<file path="config.mk">
export PLATFORM = asap7
export DESIGN_NAME = button_encoder_p1_flat
export DESIGN_NICKNAME = d
export VERILOG_FILES = /design/src/rtl/button_encoder_p1_pkg.sv /design/src/rtl/button_encoder_p1_if.sv /design/src/rtl/button_encoder_p1_channel.sv /design/src/rtl/button_encoder_p1.sv /design/src/flat_wrapper.sv
export SDC_FILE = /design/constraint.sdc
export NUM_CORES = 1
export LEC_CHECK = 0
export BUFFER_PORTS_ARGS = -buffer_cell BUFx2_ASAP7_75t_R
export CORE_ASPECT_RATIO = 1.25
export CORE_MARGIN = 1
export CORE_UTILIZATION = 40
export CORNER = BC
export CTS_CLUSTER_DIAMETER = 40
export CTS_CLUSTER_SIZE = 28
export DETAILED_ROUTE_END_ITERATION = 8
export PLACE_DENSITY = 0.55
export SETUP_SLACK_MARGIN = 5.0
export SLEW_MARGIN = 30
export SYNTH_ARGS = -nofsm -noshare
export SYNTH_HDL_FRONTEND = slang
export SYNTH_SLANG_ARGS = --single-unit
export TNS_END_PERCENT = 10
</file>
<file path="constraint.sdc">
# times in ps, capacitances in fF
create_clock -name clock -period 254 [get_ports clock]
set_input_delay 25.4 -clock clock [delete_from_list [all_inputs] [get_ports clock]]
set_output_delay 25.4 -clock clock [all_outputs]
set_load 2 [all_outputs]
</file>
<file path="src/rtl/button_encoder_p1_pkg.sv">
// ---------------------------------------------------------------------------
// btn_codes_p1_pkg
// Shared definitions for the three-button encoder: the 2-bit event codes
// driven on the up/down/toggle outputs and the per-channel FSM states.
// No ports; imported by the interface, the channel and the top level.
// ---------------------------------------------------------------------------
package btn_codes_p1_pkg;

  // Event code carried on each output for exactly one cycle per event
  typedef logic [1:0] code_t;

  localparam code_t CODE_IDLE  = 2'b00;
  localparam code_t CODE_PRESS = 2'b01;
  localparam code_t CODE_HOLD  = 2'b11;

  // Per-button debounce / hold state machine
  typedef enum logic [2:0] {
    ST_IDLE       = 3'd0,
    ST_PRESS_DB   = 3'd1,
    ST_PRESSED    = 3'd2,
    ST_HELD       = 3'd3,
    ST_RELEASE_DB = 3'd4
  } chan_state_e;

endpackage

</file>
<file path="src/rtl/button_encoder_p1_if.sv">
// ---------------------------------------------------------------------------
// button_encoder_p1_if
// Bundles the raw button inputs and the encoded event outputs.
//   btn_up / btn_down / btn_toggle : raw, asynchronous, bouncing buttons
//   up / down / toggle             : 2-bit registered event codes
// master : the side that drives the buttons and watches the codes
// slave  : the encoder itself
// ---------------------------------------------------------------------------
interface button_encoder_p1_if;
  import btn_codes_p1_pkg::*;

  logic  btn_up;
  logic  btn_down;
  logic  btn_toggle;
  code_t up;
  code_t down;
  code_t toggle;

  modport master (
    output btn_up, btn_down, btn_toggle,
    input  up, down, toggle
  );

  modport slave (
    input  btn_up, btn_down, btn_toggle,
    output up, down, toggle
  );

endinterface

</file>
<file path="src/rtl/button_encoder_p1_channel.sv">
// ---------------------------------------------------------------------------
// btn_channel_p1
// One button channel: 2-flop synchronizer, debounce counter and the
// IDLE/PRESS_DB/PRESSED/HELD/RELEASE_DB state machine. Emits a registered
// one-cycle event code (press, and hold-repeat when HOLD_EN is set).
// Ports:
//   clock  : rising-edge clock
//   reset  : synchronous active-high reset
//   i_btn  : raw asynchronous button input
//   o_code : one-cycle event code (CODE_IDLE otherwise)
// ---------------------------------------------------------------------------
module btn_channel_p1
  import btn_codes_p1_pkg::*;
#(
  parameter int DEBOUNCE_CYCLES = 16,
  parameter int HOLD_CYCLES     = 64,
  parameter int REPEAT_CYCLES   = 32,
  parameter bit HOLD_EN         = 1'b1
) (
  input  logic  clock,
  input  logic  reset,
  input  logic  i_btn,
  output code_t o_code
);

  // Counters are sized for the largest of the three cycle parameters
  localparam int MAX_P = (DEBOUNCE_CYCLES > HOLD_CYCLES)
                       ? ((DEBOUNCE_CYCLES > REPEAT_CYCLES) ? DEBOUNCE_CYCLES : REPEAT_CYCLES)
                       : ((HOLD_CYCLES > REPEAT_CYCLES) ? HOLD_CYCLES : REPEAT_CYCLES);
  localparam int CNT_W = $clog2(MAX_P + 1);

  localparam logic [CNT_W-1:0] DB_LAST   = CNT_W'(DEBOUNCE_CYCLES - 1);
  localparam logic [CNT_W-1:0] HOLD_LAST = CNT_W'(HOLD_CYCLES - 1);
  localparam logic [CNT_W-1:0] REP_LAST  = CNT_W'(REPEAT_CYCLES - 1);

  logic [1:0]       r_sync;
  logic             w_in;
  chan_state_e      r_state;
  chan_state_e      w_nextState;
  logic [CNT_W-1:0] r_dbCnt;
  logic [CNT_W-1:0] w_dbNext;
  logic [CNT_W-1:0] r_holdCnt;
  logic [CNT_W-1:0] w_holdNext;
  logic [CNT_W-1:0] r_repCnt;
  logic [CNT_W-1:0] w_repNext;
  logic             r_fromHeld;
  logic             w_fromHeldNext;
  logic             w_holdPhase;
  code_t            r_code;
  code_t            w_codeNext;

  function automatic logic [CNT_W-1:0] satInc(input logic [CNT_W-1:0] v);
    return (v == {CNT_W{1'b1}}) ? v : v + CNT_W'(1);
  endfunction

  assign w_in = r_sync[1];

  // While glitching low from HELD we must keep running the repeat timer
  // rather than the hold timer once the 1 returns
  assign w_holdPhase = (r_state == ST_HELD) ||
                       ((r_state == ST_RELEASE_DB) && r_fromHeld);

  // Two-flop synchronizer, then the FSM/counter/event registers; reset
  // clears everything so a button still held afterwards debounces afresh
  always_ff @(posedge clock) begin
    if (reset) begin
      r_sync     <= 2'b00;
      r_state    <= ST_IDLE;
      r_dbCnt    <= '0;
      r_holdCnt  <= '0;
      r_repCnt   <= '0;
      r_fromHeld <= 1'b0;
      r_code     <= CODE_IDLE;
    end else begin
      r_sync     <= {r_sync[0], i_btn};
      r_state    <= w_nextState;
      r_dbCnt    <= w_dbNext;
      r_holdCnt  <= w_holdNext;
      r_repCnt   <= w_repNext;
      r_fromHeld <= w_fromHeldNext;
      r_code     <= w_codeNext;
    end
  end

  // Next-state and event logic. The hold counter only advances on 1
  // samples and survives a short low glitch; RELEASE_DB falls back to
  // whichever state it came from as soon as a 1 is seen.
  always_comb begin
    w_nextState    = r_state;
    w_dbNext       = r_dbCnt;
    w_holdNext     = r_holdCnt;
    w_repNext      = r_repCnt;
    w_fromHeldNext = r_fromHeld;
    w_codeNext     = CODE_IDLE;

    case (r_state)
      ST_IDLE: begin
        if (w_in) begin
          w_nextState = ST_PRESS_DB;
          w_dbNext    = '0;
        end
      end

      ST_PRESS_DB: begin
        if (!w_in) begin
          w_nextState = ST_IDLE;
          w_dbNext    = '0;
        end else if (r_dbCnt == DB_LAST) begin
          w_nextState    = ST_PRESSED;
          w_codeNext     = CODE_PRESS;
          w_dbNext       = '0;
          w_holdNext     = '0;
          w_repNext      = '0;
          w_fromHeldNext = 1'b0;
        end else begin
          w_dbNext = satInc(r_dbCnt);
        end
      end

      ST_PRESSED, ST_HELD, ST_RELEASE_DB: begin
        if (!w_in) begin
          if (r_state != ST_RELEASE_DB) begin
            w_nextState    = ST_RELEASE_DB;
            w_dbNext       = '0;
            w_fromHeldNext = (r_state == ST_HELD);
          end else if (r_dbCnt == DB_LAST) begin
            w_nextState    = ST_IDLE;
            w_dbNext       = '0;
            w_holdNext     = '0;
            w_repNext      = '0;
            w_fromHeldNext = 1'b0;
          end else begin
            w_dbNext = satInc(r_dbCnt);
          end
        end else begin
          w_dbNext = '0;
          if (w_holdPhase) begin
            w_nextState = ST_HELD;
            if (r_repCnt == REP_LAST) begin
              w_codeNext = CODE_HOLD;
              w_repNext  = '0;
            end else begin
              w_repNext = satInc(r_repCnt);
            end
          end else begin
            w_nextState = ST_PRESSED;
            if (HOLD_EN && (r_holdCnt == HOLD_LAST)) begin
              w_nextState = ST_HELD;
              w_codeNext  = CODE_HOLD;
              w_repNext   = '0;
            end else if (HOLD_EN) begin
              w_holdNext = satInc(r_holdCnt);
            end
          end
        end
      end

      default: begin
        w_nextState = ST_IDLE;
        w_dbNext    = '0;
      end
    endcase
  end

  assign o_code = r_code;

endmodule

</file>
<file path="src/rtl/button_encoder_p1.sv">
// ---------------------------------------------------------------------------
// button_encoder_p1
// Three debounced buttons (up, down, toggle) encoded into one-cycle event
// codes. Up and down report press and hold-repeat; toggle reports press
// only. At most one output is active per cycle (up > down > toggle); losing
// events are dropped.
// Ports:
//   clock : rising-edge clock
//   reset : synchronous active-high reset
//   bus   : button_encoder_p1_if.slave (raw buttons in, codes out)
// ---------------------------------------------------------------------------
module button_encoder_p1
  import btn_codes_p1_pkg::*;
#(
  parameter int DEBOUNCE_CYCLES = 16,
  parameter int HOLD_CYCLES     = 64,
  parameter int REPEAT_CYCLES   = 32
) (
  input logic                clock,
  input logic                reset,
  button_encoder_p1_if.slave bus
);

  code_t w_upCode;
  code_t w_downCode;
  code_t w_toggleCode;
  code_t w_upArb;
  code_t w_downArb;
  code_t w_toggleArb;
  code_t r_up;
  code_t r_down;
  code_t r_toggle;

  btn_channel_p1 #(
    .DEBOUNCE_CYCLES (DEBOUNCE_CYCLES),
    .HOLD_CYCLES     (HOLD_CYCLES),
    .REPEAT_CYCLES   (REPEAT_CYCLES),
    .HOLD_EN         (1'b1)
  ) u_upChannel (
    .clock  (clock),
    .reset  (reset),
    .i_btn  (bus.btn_up),
    .o_code (w_upCode)
  );

  btn_channel_p1 #(
    .DEBOUNCE_CYCLES (DEBOUNCE_CYCLES),
    .HOLD_CYCLES     (HOLD_CYCLES),
    .REPEAT_CYCLES   (REPEAT_CYCLES),
    .HOLD_EN         (1'b1)
  ) u_downChannel (
    .clock  (clock),
    .reset  (reset),
    .i_btn  (bus.btn_down),
    .o_code (w_downCode)
  );

  btn_channel_p1 #(
    .DEBOUNCE_CYCLES (DEBOUNCE_CYCLES),
    .HOLD_CYCLES     (HOLD_CYCLES),
    .REPEAT_CYCLES   (REPEAT_CYCLES),
    .HOLD_EN         (1'b0)
  ) u_toggleChannel (
    .clock  (clock),
    .reset  (reset),
    .i_btn  (bus.btn_toggle),
    .o_code (w_toggleCode)
  );

  // Fixed priority up > down > toggle; a lower channel's event that
  // collides with a higher one is simply lost
  always_comb begin
    w_upArb     = w_upCode;
    w_downArb   = CODE_IDLE;
    w_toggleArb = CODE_IDLE;
    if (w_upCode == CODE_IDLE) begin
      w_downArb = w_downCode;
      if (w_downCode == CODE_IDLE) begin
        w_toggleArb = w_toggleCode;
      end
    end
  end

  // Output registers so the codes leave the block glitch-free
  always_ff @(posedge clock) begin
    if (reset) begin
      r_up     <= CODE_IDLE;
      r_down   <= CODE_IDLE;
      r_toggle <= CODE_IDLE;
    end else begin
      r_up     <= w_upArb;
      r_down   <= w_downArb;
      r_toggle <= w_toggleArb;
    end
  end

  assign bus.up     = r_up;
  assign bus.down   = r_down;
  assign bus.toggle = r_toggle;

endmodule

</file>
<file path="src/flat_wrapper.sv">
// flat-port wrapper written by rule: the top's interface ports become plain ports
module button_encoder_p1_flat import btn_codes_p1_pkg::*;
#(
  parameter int DEBOUNCE_CYCLES = 16,
  parameter int HOLD_CYCLES     = 64,
  parameter int REPEAT_CYCLES   = 32
)
  (clock, reset, bus_btn_up, bus_btn_down, bus_btn_toggle, bus_up, bus_down, bus_toggle);
  button_encoder_p1_if bus_i ();
  input logic clock;
  input logic reset;
  input wire logic [$bits(bus_i.btn_up)-1:0] bus_btn_up;
  input wire logic [$bits(bus_i.btn_down)-1:0] bus_btn_down;
  input wire logic [$bits(bus_i.btn_toggle)-1:0] bus_btn_toggle;
  output wire logic [$bits(bus_i.up)-1:0] bus_up;
  output wire logic [$bits(bus_i.down)-1:0] bus_down;
  output wire logic [$bits(bus_i.toggle)-1:0] bus_toggle;
  assign bus_i.btn_up = bus_btn_up;
  assign bus_i.btn_down = bus_btn_down;
  assign bus_i.btn_toggle = bus_btn_toggle;
  assign bus_up = bus_i.up;
  assign bus_down = bus_i.down;
  assign bus_toggle = bus_i.toggle;
  button_encoder_p1 #(.DEBOUNCE_CYCLES(DEBOUNCE_CYCLES), .HOLD_CYCLES(HOLD_CYCLES), .REPEAT_CYCLES(REPEAT_CYCLES)) u_core (.clock(clock), .reset(reset), .bus(bus_i));
endmodule
</file>
After elaboration in Yosys (flattened, before gate mapping) --
Cells that the tools add are included.
Cells by class: add/subtract/negate cells 8, eq/ne operators 61, mux-type cells 124, bitwise operators 2, reductions and logical operators 30
Operator list (count):
- 7-bit two-way mux | 55
- 7-bit one-hot mux with 2 select lines | 5
- 7-bit one-hot mux with 3 select lines | 3
- 7-bit by 1-bit adder with 7-bit output, second input constant | 8
- 7-bit == test, second input constant | 8
- 3-bit two-way mux | 18
- 3-bit != test, second input constant | 16
- 3-bit one-hot mux with 3 select lines | 3
- 4-bit != test, second input constant | 6
- 1-bit two-way mux | 23
- 2-bit two-way mux | 11
- 7-bit by 4-bit == test with 1-bit output, second input constant | 3
- 7-bit by 5-bit == test with 1-bit output, second input constant | 3
- 3-bit by 2-bit == test with 1-bit output, second input constant | 6
- 2-bit != test, second input constant | 9
- 3-bit AND reduction | 6
- 5-bit AND reduction | 3
- 7-bit by 6-bit == test with 1-bit output, second input constant | 2
- 2-bit one-hot mux with 2 select lines | 3
- 6-bit AND reduction | 2
- 3-bit OR reduction | 4
- 5-bit != test, second input constant | 2
- 3-bit by 1-bit == test with 1-bit output, second input constant | 3
- 3-bit == test, second input constant | 3
- other kinds (8) | 20
Storage, ports and cells: flip-flop bits (word level) 86, input port bits 5, output and inout bits 6, word-level logic and storage cells 248

Logic depth before layout (Yosys ltp) --
Gate-level depths: netlist of run 1.
depth in word-level cells 6, mapped depth 8, gate-level depth less buffers 6

Cells and area by module --
Synthesis of run 1 repeated with hierarchy kept, for this count alone.
Second synthesis, totals: cell total of the unflattened synthesis 575, area, all modules 72.725 µm²
Modules (own cells, without submodules):
- btn_channel_p1 at u_core.u_downChannel ... | times used 2, cells an instance 199, area each 24.990 µm², seq. area each 8.456 µm²
- btn_channel_p1 at u_core.u_toggleChannel | times used 1, cells an instance 156, area each 19.756 µm², seq. area each 6.415 µm²
- button_encoder_p1 | times used 1, cells an instance 21, area each 2.989 µm², seq. area each 1.750 µm²

Worst setup path before layout of run 1 --
No wires, ideal clock.
path kind reg-to-reg, start reg u_core.u_toggleChannel.r_dbCnt[0], end reg u_core.u_toggleChannel.r_dbCnt[3], setup time 10.1 ps, arrival time 206.8 ps, setup slack 37.1 ps, cell stages (with the launch flop) 8, buffers on the path 1, cells stage by stage DFFHQNx1 OR3x2 OR5x1 OA211x2 BUFx6f NOR2x2 NOR2x2 OA211x2
Between the ends: word-level cells in the longest chain between the ends 6, elaborated cells on any way between the ends 9
Ends and longest elaborated chain:
- start: declaration | RTL line button_encoder_p1_channel.sv:40 | logic [CNT_W-1:0] r_dbCnt;
- start signal: assignment | RTL line button_encoder_p1_channel.sv:77 | r_dbCnt <= w_dbNext;
- 7-bit by 1-bit adder with 7-bit output or 7-bit == test (tied branches) | RTL line button_encoder_p1_channel.sv:53 | return (v == {CNT_W{1'b1}}) ? v : v + CNT_W'(1);
- 7-bit two-way mux | RTL line button_encoder_p1_channel.sv:53
- 7-bit two-way mux * | RTL line button_encoder_p1_channel.sv:108, button_encoder_p1_channel.sv:126
- 7-bit two-way mux | RTL line button_encoder_p1_channel.sv:122 | if (r_state != ST_RELEASE_DB) begin
- 7-bit two-way mux | RTL line button_encoder_p1_channel.sv:121 | if (!w_in) begin
- 7-bit one-hot mux with 3 select lines * | RTL line button_encoder_p1_channel.sv:96 | case (r_state)
Mark *: on every way between the ends. The rest lies on a longest branch, timed or not. A chain may end at the register's enable or synchronous reset.

Worst setup path after layout of run 1 --
start reg u_core.u_upChannel.r_state[1], end reg u_core.u_upChannel.r_state[0]
Between the ends: word-level cells in the longest chain between the ends 6, elaborated cells on any way between the ends 17
Ends and longest elaborated chain:
- start: declaration | RTL line button_encoder_p1_channel.sv:38 | chan_state_e r_state;
- start signal: assignment | RTL line button_encoder_p1_channel.sv:76 | r_state <= w_nextState;
- 3-bit == test | RTL line button_encoder_p1_channel.sv:61, button_encoder_p1_channel.sv:96
- 1-bit logical AND | RTL line button_encoder_p1_channel.sv:61 | ((r_state == ST_RELEASE_DB) && r_fromHeld);
- 1-bit logical OR | RTL line button_encoder_p1_channel.sv:60 | assign w_holdPhase = (r_state == ST_HELD) ||
- 1-bit two-way mux | RTL line button_encoder_p1_channel.sv:137 | if (w_holdPhase) begin
- 3-bit two-way mux | RTL line button_encoder_p1_channel.sv:121
- 3-bit one-hot mux with 3 select lines | RTL line button_encoder_p1_channel.sv:96
Several ways; a longest one is shown, not always the timed one.

==> impl_results.md, run 1 <==
* Hold Crit Class: primary input to flop
* # DRC at 0
* Die Span X at 13.89 um
* Req. time, crit path at 291 ps
* Crit path max fanout at 9
* Syn Area/Cell at 0.1234 um^2
* Final hold vios at 0
* CTS root buffer: BUFx4
* Largest net degree at the start of global routing at 52
* Share of cells above drive strength 1 at 24.75%
* Grt total ovfl at 0
* Cell Area, Placed at 73.48 um^2
* Peak VDD IR at 4.176 mV
* Dominant synthesized flop cell: DFFHQNx1
* H-tree levels at 3
* Top cell type's share of synthesized area at 35.46%
* Status: completed
* Fmax at 4.319 GHz
* Post-DP HPWL at 838.6 um
* Setup violators final at 0
* Iteration-0 DRC Markers at 122
* Leading area contributor after synthesis: DFFHQNx1
* R2r setup slk at 22 ps
* CP Launch Type: flop
* Clock transition at the registers of the reported paths at 22 ps
* Fin nets at 590
* Setup crit end kind: flop
* Final Wtd Congestion at 0.5190
* Clk sinks at 86
* R2R depth at 6
* Post-route setup TNS at 0 ps
* Global Route Usage Sum at 6.434%
* Ports at 11
* M3 WL post-DR at 631 um
* Most common cell in the netlist: DFFHQNx1
* TritonCTS buffer count at 9
* Unrepaired setup endpoints after global routing: false
* Synth unique cells at 44
* Core Region at 172.4 um^2
* Worst r2r dst: u_core.u_upChannel.r_state[0]
* Full die area at 234.3 um^2
* Worst-Skew Late Latency at 50 ps
* Register area at 25.08 um^2
* Fin crit period at 231.5 ps
* Synth cell count leaders: DFFHQNx1, INVx1, AO21x1
* M2 Routed Length at 485 um
* Synth area leaders: DFFHQNx1, AO21x1, NOR2x1
* Mapped Cells at 573
* Share of synthesized registers carrying an async set or reset at 0%
* CP startpoint: u_core.u_upChannel.r_state[1]
* Crit path DAT at 269 ps
* Vias in the first global route at 4661
* Register area share after synthesis at 35.46%
* Fill cells at 878
* # port buffers at 10
* Pwr Density at 13250 nW/um^2
* Reg-to-Reg Start: u_core.u_upChannel.r_state[1]
* CTS tree: done
* Die height at 16.87 um
* Syn Nets at 578
* Period utilisation layout at 91.15%
* DR vias at 4742
* Routed wl M4 at 41 um
* Vias/cell at 6.794
* Row cnt at 54
* Initial Util at 41.02%
* Setup CP Type: flop to flop
* Synthesized area at 70.73 um^2
* Worst Clk Skew at 3.644 ps
* Maxcap violations at 0
* Crit path capture: u_core.u_upChannel.r_state[0]
* Post-route cell area at 76.44 um^2
* Area Growth Syn to Fin at 8.080%
* Flops & latches, synth at 86
* Utilization after layout at 44.33%
* Leak pwr at 47.51 nW
* First-pass GRT wire length at 2021 um
* Final ANT Viol Nets at 0
* Wire per inst at 1.698 um
* Slew @ Worst Pin at 92.70 ps
* Hold_sp: bus_btn_toggle
* Synth warn at 1
* Final Slew Violations at 0
* Total Wirelength at 1185 um
* Post-CTS setup buffer count at 0
* Area of the multi-input gates at 39.98 um^2
* Diodes inserted at 0
* DRT Pass-1 Iters at 3
* Rel. slew slack at 71.03%
* CTS Buffer Depth at 2
[where the power goes]
group          internal, mW  switching (mW)
Clock                 0.206           0.206
Sequential            0.514         0.00844
Combinational        0.0298          0.0485
Total                 0.750           0.263
[metal layers]
layer | part of all wire, % | vias to the layer above | global-route usage (%)
M1 | - | 2032 | -
M2 | 41 | 2577 | 13.38
M3 | 53 | 107 | 14.11
M4 | 3.5 | 26 | 1.422
M5 | 2.2 | 0 | 2.165
M6 | 0 | 0 | 0
M7 | 0 | - | 0
[logic make-up after synthesis]
group / after synthesis / synth area share [%]
buffers and inverters: 102 / 8.019
flip-flops: 86 / 35.46
AND/OR/NAND/NOR: 231 / 30.65
XOR/XNOR: 4 / 0.9070
AO/OA/AOI/OAI: 150 / 24.96
[worst min-delay path by stage]
stage / cells past startpoint / endpoint / slack, ps
2_1_floorplan: 1 / u_core.u_downChannel.r_sync[0] / 28
4_1_cts: 4 / u_core.u_upChannel.r_sync[0] / 6
5_1_grt: 4 / u_core.u_toggleChannel.r_sync[0] / 5
3_5_place_dp: 1 / u_core.u_downChannel.r_sync[1] / 33
3_3_place_gp: 1 / u_core.u_toggleChannel.r_sync[1] / 33
6_report: 4 / u_core.u_toggleChannel.r_sync[0] / 8
[through the flow]
step                      setup WS (ps)  hold WS [ps]  instances  power (mW)
after floorplan                   37.13         27.55        573      0.6121
after detailed placement          27.26         33.31        676      0.6196
after global routing              13.48         5.224        698       1.038
after CTS                         23.46         6.083        698       1.020
final                             22.48         7.817        698       1.013
after global placement            29.68         33.14        676      0.6196
[flip-flops by register name, indices dropped and copies added (netlist names), 7 cells and up]
name,count
u_core.u_downChannel.r_dbCnt,7
u_core.u_downChannel.r_holdCnt,7
u_core.u_downChannel.r_repCnt,7
u_core.u_toggleChannel.r_dbCnt,7
u_core.u_toggleChannel.r_repCnt,7
u_core.u_upChannel.r_dbCnt,7
u_core.u_upChannel.r_holdCnt,7
u_core.u_upChannel.r_repCnt,7
[critical path, stage by stage, from the launching register on]
cell and delay [ps]:
DFFHQNx1 58, NAND2x2 25, OR2x4 26, AOI21x1 12, OR3x1 44, OA211x2 40, AOI211x1 11
[final cells by class]
cell class | instances | share of cell area (%)
Clock inverter | 5 | 0.9537
Sequential cell | 86 | 32.81
Clock buffer | 11 | 2.346
Inverter | 73 | 4.196
Timing Repair Buffer | 30 | 3.281
Multi-Input combinational cell | 385 | 52.30
Tap cell | 108 | 4.120
[repair_timing]
item	CTS	global route
resized for setup	0	0
endpoints found under the hold margin	3	0
hold buffers	6	0
setup endpoints to repair	0	0
[cell usage in the layout (no fill, tap or decap), drive strengths merged]
cell type and count:
NAND3 4, INV 77, XOR2 2, NAND2 40, CKINVDC 1, AND5 3
AO22 1, OR2 14, OAI22 2, XNOR2 2, AO211 4, OA21 17
OAI21 13, NOR2 43, BUF 41, OA211 22, AND3 28, AOI21 21
AND2 23, AO32 7, OA22 2, AOI221 4, AOI211 5, DFFHQN 86
OR5 7, AO21 44, AND4 18, NOR3 1, AO221 5, OR4 16
OR3 34, AO31 2, OA33 1
(Power assumes the default switching activity.)
==> run 2, diff against run 1 <==
- GPL_TIMING_DRIVEN: default -> 0
==> run 2 against run 1 <==
  * Flip-flop and latch count stayed put
  * Critical path depth is 1 higher
  * Clock skew is essentially flat
  * Worst hold slack lost 2.6 ps
  * Global-route usage increased by 0.86 points
  * Critical path type unchanged
  * Non-clock buffer count rose by 14
  * Cell count is 2.0% higher
==> impl_results.md, run 2 (synthesis results as in run 1) <==
* Register area at 25.08 um^2 (unchanged)
* Reg-to-Reg Start: u_core.u_downChannel.r_state[0] (was u_core.u_upChannel.r_state[1])
* Slowest CP cell: DFFHQNx1 (unchanged)
* # DRC at 0 (unchanged)
* Die height at 16.87 um (unchanged)
* Period utilisation layout at 92.20% (was 91.15%)
* Share of cells above drive strength 1 at 26.49% (was 24.75%)
* Worst Clk Skew at 3.632 ps (was 3.644 ps)
* # port buffers at 9 (was 10)
* Hold Path Sink: u_core.u_downChannel.r_repCnt[3] (was u_core.u_toggleChannel.r_sync[0])
* Cell Area, Placed at 74.53 um^2 (was 73.48 um^2)
* Largest stage delay, worst path at 43 ps (was 58 ps)
* Hold_sp: reset (was bus_btn_toggle)
* CP Launch Type: flop (unchanged)
* M3 WL post-DR at 765 um (was 631 um)
* Largest net degree at the start of global routing at 17 (was 52)
* Area of the multi-input gates at 39.98 um^2 (unchanged)
* Setup CP Type: flop to flop (unchanged)
* Post-route cell area at 77.70 um^2 (was 76.44 um^2)
* Status: completed (unchanged)
* TritonCTS buffer count at 9 (unchanged)
* Crit path DAT at 277 ps (was 269 ps)
* Vias/cell at 7.037 (was 6.794)
* Area Growth Syn to Fin at 9.853% (was 8.080%)
* CTS tree: done (unchanged)
* Clock transition at the registers of the reported paths at 22 ps (about the same)
* DR vias at 5010 (was 4742)
* Die Span X at 13.89 um (unchanged)
* Unrepaired setup endpoints after global routing: false (unchanged)
* Full die area at 234.3 um^2 (unchanged)
* Wire per inst at 1.903 um (was 1.698 um)
* Crit path max fanout at 10 (was 9)
* Post-CTS Resized at 0 (unchanged)
* Crit path top cell by count: NAND2x1
* Routed wl M4 at 48 um (was 41 um)
* Peak VDD IR at 3.593 mV (was 4.176 mV)
* Fin nets at 604 (was 590)
* M2 Routed Length at 520 um (was 485 um)
* Hold_buf cts at 6 (unchanged)
* Setup crit end kind: flop (unchanged)
* Pwr Density at 13130 nW/um^2 (was 13250 nW/um^2)
* R2r setup slk at 20 ps (was 22 ps)
* Rel. slew slack at 80.72% (was 71.03%)
* Post-CTS setup buffer count at 0 (unchanged)
* Slew @ Worst Pin at 61.68 ps (was 92.70 ps)
* DRT Pass-1 Iters at 4 (was 3)
* Commonest non-fill, non-tap cells in the layout: DFFHQNx1, INVx1, AO21x1 (unchanged)
* Fin crit period at 234.2 ps (was 231.5 ps)
* Core Region at 172.4 um^2 (unchanged)
* Worst r2r dst: u_core.u_downChannel.r_repCnt[6] (was u_core.u_upChannel.r_state[0])
* Utilization after layout at 45.06% (was 44.33%)
* Total Wirelength at 1355 um (was 1185 um)
* Vias in the first global route at 4683 (was 4661)
* Post-DP HPWL at 990.3 um (was 838.6 um)
* Leak pwr at 48.60 nW (was 47.51 nW)
* Req. time, crit path at 297 ps (was 291 ps)
* Clk sinks at 86 (unchanged)
* R2R depth at 7 (was 6)
* Final Slew Violations at 0 (unchanged)
* Setup violators final at 0 (unchanged)
* Grt total ovfl at 0 (unchanged)
* Maxcap violations at 0 (unchanged)
* CP top delay family: compound AO/OA/AOI/OAI gates (was simple AND/OR/NAND/NOR gates)
* Final hold vios at 0 (unchanged)
* Fmax at 4.270 GHz (was 4.319 GHz)
* Diodes inserted at 0 (unchanged)
* Worst-Skew Late Latency at 50 ps (about the same)
* Hold slack at 5.205 ps (was 7.817 ps)
* CTS root buffer: BUFx4 (unchanged)
* Global Route Usage Sum at 7.295% (was 6.434%)
* Ports at 11 (unchanged)
* Hold path depth at 3 (was 4)
* Hold Crit Class: primary input to flop (unchanged)
* CTS Buffer Depth at 2 (unchanged)
* First-pass GRT wire length at 2221 um (was 2021 um)
* Post-route setup TNS at 0 ps (unchanged)
* Most common cell after layout, fill and taps aside: DFFHQNx1 (unchanged)
* CP cell instances: BUFx3 -> AND2x2 -> NAND2x1 -> AOI21x1 -> AOI221x1 -> NAND2x1 -> AO211x2 (was NAND2x2 -> OR2x4 -> AOI21x1 -> OR3x1 -> OA211x2 -> AOI211x1)
* Final Wtd Congestion at 0.5537 (was 0.5190)
* Final ANT Viol Nets at 0 (unchanged)
* Iteration-0 DRC Markers at 136 (was 122)
* Fill cells at 890 (was 878)
* Row cnt at 54 (unchanged)
* Initial Util at 41.02% (unchanged)
* Buf/Inv on CP at 1 (was 0)
* H-tree levels at 3 (unchanged)
-- run 2: cell count changes in the layout (fill, tap and decap cells not counted), sizes merged --
cell     delta
CKINVDC     +1
BUF        +14
INV         -1
-- run 2: how the worst max path moves through the flow --
stage	from	end	slack, ps	cells past startpoint
6_report	u_core.u_downChannel.r_state[0]	u_core.u_downChannel.r_repCnt[6]	20	7
5_1_grt	u_core.u_downChannel.r_state[0]	u_core.u_downChannel.r_repCnt[6]	10	7
4_1_cts	u_core.u_downChannel.r_state[0]	u_core.u_downChannel.r_repCnt[6]	21	7
3_5_place_dp	u_core.u_downChannel.r_state[0]	u_core.u_downChannel.r_repCnt[6]	19	7
3_3_place_gp	u_core.u_downChannel.r_state[0]	u_core.u_downChannel.r_repCnt[6]	20	7
2_1_floorplan	u_core.u_toggleChannel.r_dbCnt[0]	u_core.u_toggleChannel.r_dbCnt[3]	37	7
-- run 2: stage by stage --
stage | total power [mW] | cells | worst slack, ps
2_1_floorplan | 0.6121 | 573 | 37.13
3_3_place_gp | 0.6245 | 690 | 20.14
3_5_place_dp | 0.6248 | 690 | 19.11
4_1_cts | 1.027 | 712 | 20.72
5_1_grt | 1.046 | 712 | 10.34
6_report | 1.020 | 712 | 19.82
-- run 2: final cells by class --
cell class / count / area share [%]
multi-input cells: 385 / 51.45
flip-flops and latches: 86 / 32.28
inverters: 73 / 4.128
well taps: 108 / 4.053
plain buffers: 29 / 3.171
clock buffers: 11 / 2.308
repair buffers: 15 / 1.407
clock inverters: 5 / 1.201
-- run 2: routing by layer --
metal  up-vias  GRT usage [%]  share of wire [%]
M1        2060              -                  -
M4          26          1.557                3.5
M2        2794          14.76                 38
M6           0              0                  0
M7           -              0                  0
M3         130          17.00                 56
M5           0          1.654                1.5
-- run 2: worst min-delay path: stages --
cell and delay (ps):
BUFx2 17, NOR2x1 10, AO21x1 15
-- run 2: power breakdown --
part	internal, mW	switching [mW]
registers	0.514	0.00722
clock network	0.206	0.209
logic	0.0314	0.0525
total	0.751	0.269
==> run 3, diff against run 2 <==
- CORE_ASPECT_RATIO: 1.25 -> default
==> run 3 against run 2 <==
  * Worst setup slack improved by 0.37 ps
  * Count of clock-buffer cells in the layout rose by 4
  * Die area fell by 0.14%
  * Critical endpoint is now u_core.u_upChannel.r_repCnt[2]
  * Non-clock buffer count did not move
  * Critical path type unchanged
  * Clock skew fell by 0.52 ps
==> impl_results.md, run 3 (synthesis results as in run 1) <==
* Status: completed (unchanged)
* Clock power share at 41.3% (was 40.7%)
* Largest net degree at the start of global routing at 14 (was 17)
* Total Wirelength at 1323 um (was 1355 um)
* Die Span X at 15.30 um (was 13.89 um)
* Post-DP HPWL at 950.7 um (was 990.3 um)
* Hold slack at 6.913 ps (was 5.205 ps)
* Leak pwr at 48.69 nW (was 48.60 nW)
* Diodes inserted at 0 (unchanged)
* Slew @ Worst Pin at 63.40 ps (was 61.68 ps)
* Maxcap violations at 0 (unchanged)
* Final Wtd Congestion at 0.5388 (was 0.5537)
* Reg-to-Reg Start: u_core.u_upChannel.r_state[1] (was u_core.u_downChannel.r_state[0])
* Fill cells at 890 (unchanged)
* Ports at 11 (unchanged)
* Setup violators final at 0 (unchanged)
* Largest stage delay, worst path at 59 ps (was 43 ps)
* Area Growth Syn to Fin at 8.843% (was 9.853%)
* GRT M3 Usage at 14.16% (was 17.00%)
* R2R depth at 6 (was 7)
* Final ANT Viol Nets at 0 (unchanged)
* Most common cell after layout, fill and taps aside: DFFHQNx1 (unchanged)
* Row cnt at 48 (was 54)
* Switch share at 23.18% (was 26.36%)
* Post-CTS setup buffer count at 0 (unchanged)
* TritonCTS buffer count at 9 (unchanged)
* Share of power burned in registers at 50.5% (was 51.1%)
* P_sw at 0.2395 mW (was 0.2688 mW)
* Setup crit end kind: flop (unchanged)
* Share of cells above drive strength 1 at 26.37% (was 26.49%)
* Cell Area, Placed at 74.18 um^2 (was 74.53 um^2)
* Int Power at 0.7935 mW (was 0.7512 mW)
* Worst-Skew Late Latency at 49 ps (was 50 ps)
* DR vias at 5050 (was 5010)
* Wire per inst at 1.893 um (was 1.903 um)
* Unrepaired setup endpoints after global routing: false (unchanged)
* Worst Clk Skew at 3.108 ps (was 3.632 ps)
* CP cell instances: NAND2x2 -> OR3x1 -> AOI21x1 -> AOI221x1 -> NAND2x1 -> AO221x1 (was BUFx3 -> AND2x2 -> NAND2x1 -> AOI21x1 -> AOI221x1 -> NAND2x1 -> AO211x2)
* CP Launch Type: flop (unchanged)
* CP startpoint: u_core.u_upChannel.r_state[1] (was u_core.u_downChannel.r_state[0])
* Vias in the first global route at 4668 (was 4683)
* Rel. slew slack at 80.19% (was 80.72%)
* Commonest non-fill, non-tap cells in the layout: DFFHQNx1, INVx1, AO21x1 (unchanged)
* Setup CP Type: flop to flop (unchanged)
* H-tree levels at 3 (unchanged)
* Vias/cell at 7.225 (was 7.037)
* Post-route cell area at 76.98 um^2 (was 77.70 um^2)
* Hold Path Sink: u_core.u_downChannel.r_repCnt[3] (unchanged)
* M4 GRT Util at 1.351% (was 1.557%)
* Peak VDD IR at 3.879 mV (was 3.593 mV)
* M2 usage at 17.73% (was 14.76%)
* Initial Util at 41.25% (was 41.02%)
* CTS root buffer: BUFx4 (unchanged)
* DRT Pass-1 Iters at 3 (was 4)
* Clk sinks at 86 (unchanged)
* Worst r2r dst: u_core.u_upChannel.r_repCnt[2] (was u_core.u_downChannel.r_repCnt[6])
* Hold_buf cts at 6 (unchanged)
* Final worst slack at 20.19 ps (was 19.82 ps)
* Place WS at 17.54 ps (was 19.11 ps)
* Die height at 15.30 um (was 16.87 um)
* First-pass GRT wire length at 2185 um (was 2221 um)
* Hold path depth at 3 (unchanged)
* Post-route setup TNS at 0 ps (unchanged)
* Fin nets at 604 (unchanged)
* Fin crit period at 233.8 ps (was 234.2 ps)
* Final hold vios at 0 (unchanged)
* Final Slew Violations at 0 (unchanged)
* # port buffers at 9 (unchanged)
* Comb power frac at 8.2% (about the same)
* Clock transition at the registers of the reported paths at 20 ps (was 22 ps)
* Pwr Density at 13420 nW/um^2 (was 13130 nW/um^2)
* Buf/Inv on CP at 0 (was 1)
* CTS Buffer Depth at 2 (unchanged)
* Global Route Usage Sum at 7.239% (was 7.295%)
* Full die area at 234.0 um^2 (was 234.3 um^2)
* Grt total ovfl at 0 (unchanged)
* Iteration-0 DRC Markers at 119 (was 136)
* Crit path max fanout at 8 (was 10)
* CP top delay family: compound AO/OA/AOI/OAI gates (unchanged)
* GR peak layer: M2 (was M3)
* CTS tree: done (unchanged)
* Crit path DAT at 275 ps (was 277 ps)
* Hold_sp: reset (unchanged)
* Slowest CP cell: DFFHQNx1 (unchanged)
* Hold Crit Class: primary input to flop (unchanged)
* Req. time, crit path at 296 ps (was 297 ps)
* Fmax at 4.277 GHz (was 4.270 GHz)
* Core Region at 171.5 um^2 (was 172.4 um^2)
* # DRC at 0 (unchanged)
* R2r setup slk at 20 ps (about the same)
* Period utilisation layout at 92.05% (was 92.20%)
* Post-CTS Resized at 0 (unchanged)
-- run 3: changes by cell type in the layout (fill, tap and decap cells not counted), sizes merged --
cell and change:
BUF +4, INV -3, CKINVDC -2
-- run 3: routing by layer --
layer,vias to the layer above,wire length [um]
M7,-,0
M6,0,0
M5,0,21
M4,16,63
M3,168,641
M2,2807,597
M1,2059,-
-- run 3: area by class of cell --
| cell class | instances | area, um^2 | share of cell area [%] |
|---|---|---|---|
| tap | 96 | 2.799 | 3.636 |
| buffer | 29 | 2.464 | 3.201 |
| timing repair buffer | 15 | 1.094 | 1.420 |
| inverter | 73 | 3.208 | 4.167 |
| multi-input combinational | 385 | 39.98 | 51.93 |
| sequential | 86 | 25.08 | 32.58 |
| clock buffer | 15 | 2.362 | 3.068 |
-- run 3: worst max-delay path by stage --
stage                                         to  cells after the start  slack, ps
6_report          u_core.u_upChannel.r_repCnt[2]                      6         20
5_1_grt           u_core.u_upChannel.r_repCnt[2]                      6          9
4_1_cts           u_core.u_upChannel.r_repCnt[1]                      6         20
3_5_place_dp      u_core.u_upChannel.r_repCnt[2]                      6         18
3_3_place_gp      u_core.u_upChannel.r_repCnt[1]                      6         19
2_1_floorplan  u_core.u_toggleChannel.r_dbCnt[3]                      7         37
-- run 3: worst reg2reg max path: stages (launching register included) --
cell and delay [ps]:
DFFHQNx1 59, NAND2x2 22, OR3x1 33, AOI21x1 27, AOI221x1 37, NAND2x1 23, AO221x1 26
-- run 3: power by group through the flow --
stage / logic, mW / registers, mW / clock network (mW)
floorplan: 0.0709 / 0.541 / 0
global placement: 0.0825 / 0.542 / 0
detailed placement: 0.0829 / 0.542 / 0
CTS: 0.0851 / 0.522 / 0.433
global route: 0.0889 / 0.522 / 0.446
finish: 0.0847 / 0.522 / 0.427
-- run 3: through the flow --
step	util, %	power, mW	std cells
floorplan	-	0.6121	573
global placement	43.27	0.6243	678
detailed placement	43.27	0.6249	678
CTS	44.90	1.040	699
global route	44.90	1.057	699
finish	44.90	1.033	699
